### src/rtl/loctag_nch.sv
// Multi-channel RF tag switch controller: trigger sync, trimmed delay, then static/toggle/round-robin drive.
// Optional burst watchdog with LOCKOUT state is compiled in by defining LOCTAG_WATCHDOG_EN.
module loctag_nch #(
    parameter int CLK_FREQ_MHZ           = 50,
    parameter int NUM_CH                 = 4,
    parameter int CH_W                   = 2,
    parameter int TRIG_DELAY_IN_US       = 2,
    parameter int TRIG_DELAY_IN_20NS_NEG = 25,
    parameter int DIV_W                  = 16,
    parameter int MAX_ACTIVE_US          = 1000
) (
    input  logic              clk,
    input  logic              reset,
    input  logic              trig,
    input  logic [1:0]        mode,
    input  logic [CH_W-1:0]   mac_q,
    input  logic [DIV_W-1:0]  half_period,
    output logic              lt5534_en,
    output logic [NUM_CH-1:0] ctrl,
    output logic              led,
    output logic              busy
);

    localparam int D     = TRIG_DELAY_IN_US * CLK_FREQ_MHZ - TRIG_DELAY_IN_20NS_NEG;
    localparam int DLY_W = (D > 1) ? $clog2(D) : 1;
    localparam int PTR_W = (NUM_CH > 1) ? $clog2(NUM_CH) : 1;

    if (D < 1) begin : g_bad_delay
        $error("loctag_nch: trigger delay count must be at least 1");
    end
    if (NUM_CH < 1 || NUM_CH > 16 || (1 << CH_W) < NUM_CH) begin : g_bad_ch
        $error("loctag_nch: NUM_CH must be 1..16 and fit in CH_W bits");
    end
    if (MAX_ACTIVE_US < 1) begin : g_bad_wd
        $error("loctag_nch: MAX_ACTIVE_US must be at least 1");
    end

`ifdef LOCTAG_WATCHDOG_EN
    localparam int WD    = MAX_ACTIVE_US * CLK_FREQ_MHZ;
    localparam int WD_W  = (WD > 1) ? $clog2(WD) : 1;
    typedef enum logic [1:0] {IDLE, DELAY, ACTIVE, LOCKOUT} state_t;
    logic [WD_W-1:0]   wd_q, wd_d;
`else
    typedef enum logic [1:0] {IDLE, DELAY, ACTIVE} state_t;
`endif

    state_t            state_q, state_d;
    logic [2:0]        sync_q, sync_d;
    logic              rise_q, rise_d, fall_q, fall_d;
    logic [1:0]        mode_lat_q, mode_lat_d;
    logic [CH_W-1:0]   mac_lat_q, mac_lat_d;
    logic [DIV_W-1:0]  hp_lat_q, hp_lat_d;
    logic [DLY_W-1:0]  dly_q, dly_d;
    logic [DIV_W-1:0]  per_q, per_d;
    logic              phase_q, phase_d;
    logic [PTR_W-1:0]  ptr_q, ptr_d;
    logic [NUM_CH-1:0] ctrl_q, ctrl_d;
    logic              led_q, led_d, busy_q, busy_d, lt_en_q, lt_en_d;

    always_comb begin
        sync_d     = {sync_q[1:0], trig};
        rise_d     = sync_q[1] & ~sync_q[2];
        fall_d     = ~sync_q[1] & sync_q[2];
        state_d    = state_q;
        mode_lat_d = mode_lat_q;
        mac_lat_d  = mac_lat_q;
        hp_lat_d   = hp_lat_q;
        dly_d      = dly_q;
        per_d      = per_q;
        phase_d    = phase_q;
        ptr_d      = ptr_q;
        led_d      = led_q;
`ifdef LOCTAG_WATCHDOG_EN
        wd_d       = wd_q;
`endif
        case (state_q)
            IDLE: begin
                if (rise_q) begin
                    mode_lat_d = mode;
                    mac_lat_d  = mac_q;
                    hp_lat_d   = half_period;
                    dly_d      = DLY_W'(D - 1);
                    state_d    = DELAY;
                end
            end
            DELAY: begin
                if (fall_q) begin
                    state_d = IDLE;
                end else if (dly_q == '0) begin
                    state_d = ACTIVE;
                    per_d   = hp_lat_q;
                    phase_d = 1'b1;
                    ptr_d   = '0;
`ifdef LOCTAG_WATCHDOG_EN
                    wd_d    = WD_W'(WD - 1);
`endif
                end else begin
                    dly_d = dly_q - 1'b1;
                end
            end
            ACTIVE: begin
                // fall has priority over both period and watchdog expiry
                if (fall_q) begin
                    state_d = IDLE;
                    led_d   = ~led_q;
                end
`ifdef LOCTAG_WATCHDOG_EN
                else if (wd_q == '0) begin
                    state_d = LOCKOUT;
                    led_d   = 1'b1;
                end
`endif
                else begin
                    if (per_q == '0) begin
                        per_d   = hp_lat_q;
                        phase_d = ~phase_q;
                        ptr_d   = (ptr_q == PTR_W'(NUM_CH - 1)) ? '0 : ptr_q + 1'b1;
                    end else begin
                        per_d = per_q - 1'b1;
                    end
`ifdef LOCTAG_WATCHDOG_EN
                    wd_d = wd_q - 1'b1;
`endif
                end
            end
`ifdef LOCTAG_WATCHDOG_EN
            LOCKOUT: begin
                if (fall_q) begin
                    state_d = IDLE;
                    led_d   = 1'b0;
                end
            end
`endif
            default: state_d = IDLE;
        endcase

        // outputs are registered from the next-state view so they line up with the state flop
        busy_d  = (state_d != IDLE);
        lt_en_d = (state_d == DELAY) || (state_d == ACTIVE);
        ctrl_d  = '0;
        if (state_d == ACTIVE) begin
            case (mode_lat_q)
                2'b01:   ctrl_d = (int'(mac_lat_q) < NUM_CH) ? (NUM_CH'(1'b1) << mac_lat_q) : '0;
                2'b10:   ctrl_d = (int'(mac_lat_q) < NUM_CH) ? (NUM_CH'(phase_d) << mac_lat_q) : '0;
                2'b11:   ctrl_d = NUM_CH'(1'b1) << ptr_d;
                default: ctrl_d = '0;
            endcase
        end
    end

    always_ff @(posedge clk or negedge reset) begin
        if (!reset) begin
            state_q    <= IDLE;
            sync_q     <= '0;
            rise_q     <= 1'b0;
            fall_q     <= 1'b0;
            mode_lat_q <= '0;
            mac_lat_q  <= '0;
            hp_lat_q   <= '0;
            dly_q      <= '0;
            per_q      <= '0;
            phase_q    <= 1'b0;
            ptr_q      <= '0;
            ctrl_q     <= '0;
            led_q      <= 1'b0;
            busy_q     <= 1'b0;
            lt_en_q    <= 1'b0;
`ifdef LOCTAG_WATCHDOG_EN
            wd_q       <= '0;
`endif
        end else begin
            state_q    <= state_d;
            sync_q     <= sync_d;
            rise_q     <= rise_d;
            fall_q     <= fall_d;
            mode_lat_q <= mode_lat_d;
            mac_lat_q  <= mac_lat_d;
            hp_lat_q   <= hp_lat_d;
            dly_q      <= dly_d;
            per_q      <= per_d;
            phase_q    <= phase_d;
            ptr_q      <= ptr_d;
            ctrl_q     <= ctrl_d;
            led_q      <= led_d;
            busy_q     <= busy_d;
            lt_en_q    <= lt_en_d;
`ifdef LOCTAG_WATCHDOG_EN
            wd_q       <= wd_d;
`endif
        end
    end

    assign ctrl      = ctrl_q;
    assign led       = led_q;
    assign busy      = busy_q;
    assign lt5534_en = lt_en_q;

endmodule
### config.mk
export PLATFORM = ihp-sg13g2
export DESIGN_NAME = loctag_nch
export DESIGN_NICKNAME = d
export VERILOG_FILES = /design/src/rtl/loctag_nch.sv
export SDC_FILE = /design/constraint.sdc
export NUM_CORES = 1
export LEC_CHECK = 0
export BUFFER_PORTS_ARGS = -buffer_cell sg13g2_buf_1
export CAP_MARGIN = 20
export CORE_UTILIZATION = 52
export DETAILED_ROUTE_END_ITERATION = 12
export PLACE_DENSITY_LB_ADDON = 0.05
export SYNTH_ARGS = -nofsm -noshare
export SYNTH_HDL_FRONTEND = slang
export SYNTH_SLANG_ARGS = --single-unit
### constraint.sdc
create_clock -name clk -period 1.15 [get_ports clk]
set_input_delay 0.0575 -clock clk [delete_from_list [all_inputs] [get_ports clk]]
set_output_delay 0.0575 -clock clk [all_outputs]
set_load 0.03 [all_outputs]
==> results of run 1 <==
final cells by class:
cell class,count,area [sq um],area share (%)
clock inverters,5,27.2,0.372
clock buffers,17,392,5.35
repair buffers,157,1640,22.4
multi-input cells,201,2270,31.0
inverters,16,92.5,1.26
flip-flops and latches,59,2900,39.6
registers in the layout, indices dropped and copies added, names as in the netlist, 2 cells and up:
signal      cells
sync_q          3
per_q          16
ctrl            4
ptr_q           2
mac_lat_q       2
hp_lat_q       16
state_q         2
dly_q           7
mode_lat_q      2
cell families after synthesis:
| logic type | share of synthesized area (%) |
|---|---|
| and+or+nand+nor | 20.1 |
| DFF | 55.3 |
| buffers and inverters | 3.57 |
| AOI/OAI and AO/OA | 14.1 |
| muxes | 5.90 |
| xor gates and xnor gates | 1.11 |
placed cells by master (no fill, tap or decap), drive strengths merged:
cell           n
or2            1
a22oi          8
nor4           9
nand3b         1
and4           4
nand2b         7
buf          153
and2           7
xnor2          3
nand4          7
inv           21
dlygate4sd3   21
xor2           1
o21ai         32
dfrbpq        59
nor2          17
nand2         13
nand3         15
nor3          12
or3            2
a21o          10
or4            2
nor2b         10
a221oi         6
a21oi         16
and3           1
mux2          17
metal layers:
metal,GRT usage (%),vias up,part of all wire (%)
Metal5,0,-,0
Metal4,0.181,0,2.2
Metal2,20.8,1215,53
Metal1,-,1421,-
Metal3,13.2,61,44
worst max path at each step:
stage	from	endpoint	slack [ns]	cells after the start
final	per_q[13]	ctrl[2]	-0.11	8
after global routing	dly_q[6]	ctrl[2]	-0.19	7
after CTS	per_q[12]	ctrl[2]	-0.11	7
after detailed placement	per_q[9]	ctrl[2]	-0.13	7
after global placement	per_q[8]	ctrl[3]	-0.09	7
after floorplan	per_q[2]	ctrl[3]	-0.07	7
timing repair:
item / CTS / global route
pin swaps: 31 / 13
hold endpoints to repair: 21 / 0
setup endpoints to repair: 25 / 29
setup buffers: 6 / 4
hold buffers: 21 / 0
gates resized for setup: 35 / 9
stage by stage:
step                utilization [%]  instances  cell area (sq um)  hold WS, ns
detailed placement             63.4        403               6220        0.145
global route                   74.6        455               7320       0.0368
finish                         74.6        455               7320       0.0302
global placement               63.4        403               6220        0.145
floorplan                         -        289               5290       0.0897
CTS                            73.7        451               7230       0.0279
power breakdown:
part	internal [W]	switching (W)	total, W
Combinational	0.00137	0.00143	0.00280
Clock	0.00106	0.000588	0.00165
Sequential	0.00365	0.000266	0.00391
==> summary.md, run 1 <==
| Metric | Value |
|---|---|
| WL Metal2 | 5550 um |
| H-tree levels | 4 |
| Worst Path Required | 1.36 ns |
| CP Buf/Inv Count | 2 |
| CTS tree | done |
| RSZ-0062 raised after global routing | true |
| Nets | 475 |
| Tightest Pin Transition | 0.309 ns |
| Synthesis-stage register bit count | 59 |
| Leak Pwr | 208 nW |
| Crit Reg-Reg Endpoint | ctrl[2] |
| Drt drc | 0 |
| Cell with the most instances after synthesis | dfrbpq_1 |
| # IOs | 30 |
| DRT iter0 DRCs | 135 |
| Number of global-route vias before repair | 2860 |
| First-pass GRT wire length | 17000 um |
| Post-route ant nets | 0 |
| CP top delay family | simple AND/OR/NAND/NOR gates |
| Die area | 0.0183 sq mm |
| Slowest Stage Delay on Critical Path | 0.25 ns |
| Slowest CP cell | or4_1 |
| Drt first pass iters | 4 |
| Port Buffers | 29 |
| Fmax achieved | 792 MHz |
| Buffer depth of the longest clock path | 2 |
| Top cell type's share of synthesized area | 55.3% |
| Startpoint types | register |
| Die width | 135 um |
| Max-fanout violation count | 1 |
| Fillers | 458 |
| Num rows | 26 |
| Area of the mapped netlist | 0.00523 sq mm |
| Fin crit period | 1.26 ns |
| Hold Vio Cnt, Final | 0 |
| CP max FO | 4 |
| Synth Flop Type | dfrbpq_1 |
| Clk slew on worst S/H paths | 0.03 ns |
| Total track usage | 8.32% |
| Reg2reg start | per_q[13] |
| Share of cells above drive strength 1 | 18.7% |
| Max_slew headroom | 87.7% |
| Count of final max-slew check failures | 0 |
| Final WS setup | -0.112 ns |
| Chip height | 135 um |
| Syn Nets | 312 |
| DR WL Metal4 | 232 um |
| Detailed placement HPWL | 7440 um |
| Antenna cells | 0 |
| Count of final setup violators | 21 |
| Failing checks | max-fanout violations, negative setup slack |
| Starting Density | 53.3% |
| Core footprint | 0.00981 sq mm |
| Critical path class | reg2reg |
| Tcrit/Tclk final | 110% |
| DR vias/cell | 5.93 |
| Critical Path End Type | register |
| Power Density | 1140 mW/mm^2 |
| CTS Buf Count | 17 |
| Clock Sinks | 59 |
| Routed wire length per instance | 22.8 um |
| Synth warn | 1 |
| Post-synth cell types | 33 |
| Vias | 2697 |
| Remaining Overflow, GRT | 0 |
| Worst slack at placement | -0.130 ns |
| Reg2reg path depth | 8 |
| Seq/Total Area, Yosys | 55.3% |
| CTS Root Cell | buf_4 |
| Peak supply drop | 11.7 mV |
| Clk_skew | 0.00515 ns |
| Metal3 wire len | 4600 um |
| Status | finished, violations left |
| Largest net degree at the start of global routing | 17 |
| Worst hold path class | in2async |
| Total routed wirelength | 10400 um |
| Antenna violations before repair | 0 |
| TAP cells | 0 |
| Arr. time, crit path | 1.47 ns |
| Leading cell types by count after synthesis | dfrbpq_1, o21ai_1, mux2_1 |
| R2R Setup Slk | -0.11 ns |
| Avg Cell Area, Syn | 18.1 sq um |
| Setup TNS | -1.59 ns |
| Worst skew pair latency | 0.33 ns |
| Mapped Cells | 289 |
| Synth-to-layout area growth | 40.0% |
| Max Cap Viol | 0 |
| Critical Path, Cell by Cell | or4_1 > nor3_1 > buf_1 > and4_1 > a221oi_1 > buf_2 > nand2b_1 > a21oi_1 |
| Final Power | 0.00836 W |
| Final Wtd Congestion | 0.473 |
| Yosys top cell by area | dfrbpq_1 |
| Top cells by area, synth | dfrbpq_1, mux2_1, o21ai_1, a21oi_1, nand3_1 |
Note: power is estimated with default switching activity, not from simulation.
==> run 2, diff against run 1 <==
- CORE_UTILIZATION: 52 -> 63
- HOLD_SLACK_MARGIN: unset -> 0.15
- RECOVER_POWER: unset -> 50
- clock period: 1.15 -> 1.55 ns (I/O delays scaled with it)
==> run 2 against run 1 <==
  * The run ends with max-fanout violations unresolved
  * Maximum frequency fell by 12%
  * Cell area is 13% lower
  * Total power is 34% lower
  * Sequential cell count unchanged
  * Wire length fell by 12%
  * Clock skew up 0.0013 ns
  * Sequential share of layout area grew 5.5 points
  * Count of clock-buffer cells in the layout did not move
  * Sequential power fell by 25%
  * Largest power group unchanged
==> summary.md, run 2 (synthesis results as in run 1) <==
| Metric | Value |
|---|---|
| Status | finished, violations left |
| Failing checks | max-fanout violations |
| Buffer depth of the longest clock path | 2 (unchanged) |
| CTS Root Cell | buf_4 |
| Number of global-route vias before repair | 2482 (-13%) |
| CP max FO | 6 (+2) |
| Worst hold path class | reg2reg |
| Drt drc | 0 (unchanged) |
| Max Cap Viol | 0 (unchanged) |
| Switching Share | 26.4% (-0.90 points) |
| Clock share of power | 22.0% (+2.3 points) |
| Fin crit period | 1.43 ns (+0.172 ns) |
| Core footprint | 0.00789 sq mm (-20%) |
| Critical path class | reg2reg |
| Combinational power share | 24.5% (-9.0 points) |
| Final Power | 0.00551 W (-34%) |
| Chip height | 126 um (-6.8%) |
| Worst Path Required | 1.75 ns (+0.39 ns) |
| Worst hold margin | 0.198 ns (+0.168 ns) |
| Port Buffers | 29 (unchanged) |
| Biggest regs | hp_lat_q (16), per_q (16), dly_q (7) |
| Synth-to-layout area growth | 22.4% |
| Worst skew pair latency | 0.33 ns (about the same) |
| DR vias/cell | 6.34 (+6.9%) |
| Pint | 0.00406 W (-33%) |
| Antenna violations before repair | 0 (unchanged) |
| Die width | 126 um (-6.8%) |
| Power Density | 861 mW/mm^2 (-25%) |
| Startpoint types | register |
| Tcrit/Tclk final | 92.5% (-17 points) |
| Slowest CP cell | or4_1 |
| Routed wire length per instance | 23.6 um (+3.6%) |
| Slowest Stage Delay on Critical Path | 0.28 ns (+0.03 ns) |
| Num rows | 23 (-12%) |
| Clock Sinks | 59 (unchanged) |
| Detailed placement HPWL | 6700 um (-9.9%) |
| Setup TNS | 0 ns (+1.59 ns) |
| Max_slew headroom | 86.4% (-1.3 points) |
| Fmax achieved | 697 MHz (-12%) |
| Antenna cells | 0 (unchanged) |
| Critical Path End Type | register |
| Count of final setup violators | 0 (-100%) |
| Hold Vio Cnt, Final | 0 (unchanged) |
| TAP cells | 0 (unchanged) |
| Largest net degree at the start of global routing | 17 (unchanged) |
| Net switching power | 0.00145 W (-36%) |
| Tightest Pin Transition | 0.340 ns (+0.0314 ns) |
| Total track usage | 8.59% (+0.27 points) |
| Share of cells above drive strength 1 | 7.77% (-11 points) |
| Commonest non-fill, non-tap cells in the layout | buf_1, dfrbpq_1, o21ai_1 |
| Starting Density | 66.3% (+13 points) |
| First-pass GRT wire length | 14900 um (-12%) |
| CTS tree | done |
| Clk slew on worst S/H paths | 0.03 ns (about the same) |
| # IOs | 30 (unchanged) |
| Nets | 406 (-15%) |
| Count of final max-slew check failures | 0 (unchanged) |
| Fillers | 300 (-34%) |
| Arr. time, crit path | 1.64 ns (+0.17 ns) |
| Leak Pwr | 140 nW (-33%) |
| Layout Utilization | 81.2% (+6.6 points) |
| Remaining Overflow, GRT | 0 (unchanged) |
| Final Wtd Congestion | 0.466 (-1.4%) |
| Critical Path, Cell by Cell | or4_1 > nor4_2 > buf_1 > and4_1 > nor2_2 > nand4_1 > a21oi_1 |
| Most common cell after layout, fill and taps aside | buf_1 |
| RSZ-0062 raised after global routing | false |
| Drt first pass iters | 4 (unchanged) |
| Vias | 2446 (-9.3%) |
| Die area | 0.0159 sq mm (-13%) |
| DRT iter0 DRCs | 141 (+4.4%) |
| Max-fanout violation count | 1 (unchanged) |
| CTS Buf Count | 17 (unchanged) |
| Total routed wirelength | 9130 um (-12%) |
| Clk_skew | 0.00646 ns (+0.00131 ns) |
| Peak supply drop | 15.7 mV (+34%) |
| Sequential share of power | 53.6% (+6.8 points) |
| H-tree levels | 4 (unchanged) |
| Post-route ant nets | 0 (unchanged) |
## run 2: cell types whose count changed in the layout (fill, tap and decap cells not counted), moves of 4 or more
cell / delta
a21oi_1: +7
buf_1: -42
a21oi_2: -7
buf_8: -13
nor3_2: -4
dfrbpq_2: -6
buf_4: -5
dfrbpq_1: +6
nor3_1: +4
buf_2: -9
## run 2: timing repair
action | 4_1_cts | 5_1_grt
setup buffers | 0 | 3
gates resized for setup | 0 | 1
endpoints found under the setup margin | 0 | 4
hold endpoints to repair | 30 | 0
hold buffers | 22 | 0
## run 2: cell type report
type / instances / area (sq um) / area share [%]
inverters: 16 / 88.9 / 1.39
flip-flops and latches: 59 / 2890 / 45.1
multi-input cells: 201 / 2160 / 33.7
clock inverters: 5 / 27.2 / 0.425
clock buffers: 17 / 392 / 6.12
repair buffers: 88 / 846 / 13.2
## run 2: power groups by stage
stage	combinational (W)	sequential [W]	clock, W
2_1_floorplan	0.000970	0.00290	0
5_1_grt	0.00150	0.00300	0.00130
4_1_cts	0.00132	0.00295	0.00124
6_report	0.00135	0.00295	0.00121
3_5_place_dp	0.00128	0.00296	0
3_3_place_gp	0.00124	0.00295	0
## run 2: critical path: cells and delay by family, from the launching register on
family / cells / cell delay [ns]
and+or+nand+nor: 5 / 0.87
DFF: 1 / 0.22
buffers and inverters: 1 / 0.15
AOI/OAI and AO/OA: 1 / 0.07
## run 2: per-stage QoR
step | setup slack, ns | std cells | cell area [sq um]
finish | 0.116 | 386 | 6400
global route | 0.0225 | 386 | 6400
CTS | 0.111 | 383 | 6380
detailed placement | 0.122 | 339 | 5610
global placement | 0.161 | 339 | 5610
floorplan | 0.272 | 289 | 5230
## run 2: path summary, 6_finish.rpt
path                            from           to  slack (ns)  cells past startpoint
min in group asynchronous      reset  hp_lat_q[8]        0.36                      2
hold / removal             sync_q[0]    sync_q[1]        0.20                      0
max in group asynchronous      reset     dly_q[1]        0.66                      4
setup / recovery           per_q[12]      ctrl[2]        0.12                      7
setup reg to reg           per_q[12]      ctrl[2]        0.12                      7
hold reg to reg            sync_q[0]    sync_q[1]        0.20                      0
## run 2: routing by layer
metal / track usage, % / wire [um]
Metal5: 0 / 0
Metal4: 0 / 411
Metal3: 13.5 / 4070
Metal2: 21.8 / 4650
==> run 3, diff against run 2 <==
- BUFFER_PORTS_ARGS: -buffer_cell sg13g2_buf_1 -> unset
- CAP_MARGIN: 20 -> unset
- CORE_ASPECT_RATIO: unset -> 1.5
- CORE_UTILIZATION: 63 -> 66
- DONT_BUFFER_PORTS: unset -> 1
==> run 3 against run 2 <==
  * The run still ends with max-fanout violations unresolved
  * Wire length is 1.3% higher
  * Clock power hardly changed
  * Sequential cell count stayed put
  * Setup slack worse by 0.071 ns
  * Utilization is 0.28 points lower
  * Sequential share of layout area is 1.7 points higher
  * Critical path type unchanged
  * Critical endpoint is now ctrl[3]
==> summary.md, run 3 (synthesis results as in run 1) <==
| Metric | Value |
|---|---|
| Die area | 0.0155 sq mm (-2.5%) |
| Grt Metal2 use | 23.9% (+2.1 points) |
| CP max FO | 6 (unchanged) |
| Power Density | 891 mW/mm^2 (+3.5%) |
| Metal4 usage | 0.146% (+0.15 points) |
| Cell Area, Placed | 0.00531 sq mm (-5.4%) |
| Final Power | 0.00549 W (-0.33%) |
| Total routed wirelength | 9240 um (+1.3%) |
| TAP cells | 0 (unchanged) |
| Count of final setup violators | 0 (unchanged) |
| Antenna violations before repair | 0 (unchanged) |
| Worst Path Required | 1.76 ns (about the same) |
| Hold Vio Cnt, Final | 0 (unchanged) |
| # IOs | 30 (unchanged) |
| Fmax achieved | 664 MHz (-4.7%) |
| Commonest non-fill, non-tap cells in the layout | dfrbpq_1, o21ai_1, dlygate4sd3_1 |
| Final Wtd Congestion | 0.478 (+2.6%) |
| Tightest Pin Transition | 0.801 ns (+0.461 ns) |
| CTS tree | done |
| Buffer depth of the longest clock path | 2 (unchanged) |
| Synth-to-layout area growth | 17.9% |
| Drt drc | 0 (unchanged) |
| Num rows | 28 (+22%) |
| Critical Path End Type | register |
| Port Buffers | 0 (-100%) |
| Share of cells above drive strength 1 | 10.0% (+2.2 points) |
| Nets | 370 (-8.9%) |
| Tcrit/Tclk final | 97.1% (+4.6 points) |
| R2R Setup Slk | 0.04 ns (-0.07 ns) |
| Remaining Overflow, GRT | 0 (unchanged) |
| Reg2reg path depth | 7 (unchanged) |
| Max-fanout violation count | 2 (+1) |
| Detailed placement HPWL | 5930 um (-11%) |
| Routed wire length per instance | 26.4 um (+12%) |
| Most common cell after layout, fill and taps aside | dfrbpq_1 |
| Critical path class | reg2reg |
| Post-route ant nets | 0 (unchanged) |
| Vias | 2405 (-1.7%) |
| Worst Setup SP | per_q[12] |
| Starting Density | 68.6% (+2.3 points) |
| Worst skew pair latency | 0.33 ns (about the same) |
| Arr. time, crit path | 1.71 ns (+0.07 ns) |
| Die width | 108 um (-15%) |
| DR vias/cell | 6.87 (+8.4%) |
| Startpoint types | register |
| Antenna cells | 0 (unchanged) |
| Layout Utilization | 80.9% (-0.28 points) |
| Worst hold path class | reg2reg |
| FF+latch area | 0.00289 sq mm (unchanged) |
| First-pass GRT wire length | 14700 um (-1.2%) |
| H-tree levels | 4 (unchanged) |
| Chip height | 144 um (+14%) |
| Clk_skew | 0.00482 ns (-0.00163 ns) |
| Peak supply drop | 5.11 mV (-67%) |
| Fin crit period | 1.51 ns (+0.0712 ns) |
| Leak Pwr | 137 nW (-1.7%) |
| Crit Reg-Reg Endpoint | ctrl[3] |
| Worst setup endpoint | ctrl[3] |
| CTS Root Cell | buf_4 |
| Final WS setup | 0.0450 ns (-0.0712 ns) |
| Max_slew headroom | 68.0% (-18 points) |
| Design Area, Final | 0.00617 sq mm (-3.7%) |
| Largest net degree at the start of global routing | 60 (+43) |
| Multi-input logic area | 0.00216 sq mm (about the same) |
| Number of global-route vias before repair | 2313 (-6.8%) |
| Metal3 Usage GRT | 11.7% (-1.9 points) |
| Worst slack at placement | 0.0672 ns (-0.0547 ns) |
| CTS Buf Count | 17 (unchanged) |
| Drt first pass iters | 4 (unchanged) |
| Count of final max-slew check failures | 0 (unchanged) |
| Max Cap Viol | 0 (unchanged) |
| Fillers | 290 (-3.3%) |
| Total track usage | 8.67% (+0.086 points) |
| Status | finished, violations left |
| Core footprint | 0.00762 sq mm (-3.4%) |
| Failing checks | max-fanout violations |
| Clock Sinks | 59 (unchanged) |
| DRT iter0 DRCs | 235 (+67%) |
| Reg2reg start | per_q[12] |
| GR peak layer | Metal2 |
| Clk slew on worst S/H paths | 0.03 ns (about the same) |
| Biggest regs | hp_lat_q (16), per_q (16), dly_q (7) |
run 3: stage by stage:
stage	TNS [ns]	hold slack, ns	std cells
2_1_floorplan	0	0.110	289
3_3_place_gp	0	0.110	298
3_5_place_dp	0	0.110	298
4_1_cts	0	-0.149	342
5_1_grt	-0.0525	0.201	350
6_report	0	0.194	350
run 3: worst max-delay path: stages (launching register included):
cell and delay (ns):
dfrbpq_1 0.22, or4_1 0.30, nor3_1 0.17, nand3_1 0.19, a221oi_1 0.20, buf_2 0.14
nand2b_1 0.09, a21oi_1 0.07
run 3: layout make-up:
class | count | area share (%)
clock buffer | 17 | 6.35
clock inverter | 5 | 0.441
inverter | 16 | 1.44
multi-input combinational | 201 | 35.1
sequential | 59 | 46.9
timing repair buffer | 52 | 9.83
run 3: report_power, final:
| part | internal [W] | switching, W | total (W) |
|---|---|---|---|
| registers | 0.00270 | 0.000276 | 0.00297 |
| logic | 0.000574 | 0.000733 | 0.00131 |
| clock network | 0.000786 | 0.000426 | 0.00121 |
| total | 0.00406 | 0.00144 | 0.00549 |
run 3: routing by layer:
metal / vias up / wire length, um
Metal1: 1217 / -
Metal2: 1098 / 5460
Metal3: 90 / 3280
Metal4: 0 / 506
Metal5: - / 0
run 3: how the worst min path moves through the flow:
stage,slack [ns],from,to,cells past startpoint
after floorplan,0.11,trig,sync_q[0],0
after global placement,0.11,trig,sync_q[0],0
after detailed placement,0.11,trig,sync_q[0],0
after CTS,-0.15,reset,phase_q,0
after global routing,0.20,sync_q[0],sync_q[1],0
final,0.19,sync_q[0],sync_q[1],0
run 3: what timing repair did:
item | in CTS | in global routing
resized for setup | 0 | 2
hold buffers | 22 | 2
endpoints found under the setup margin | 0 | 5
setup buffers | 0 | 6
hold endpoints to repair | 80 | 59
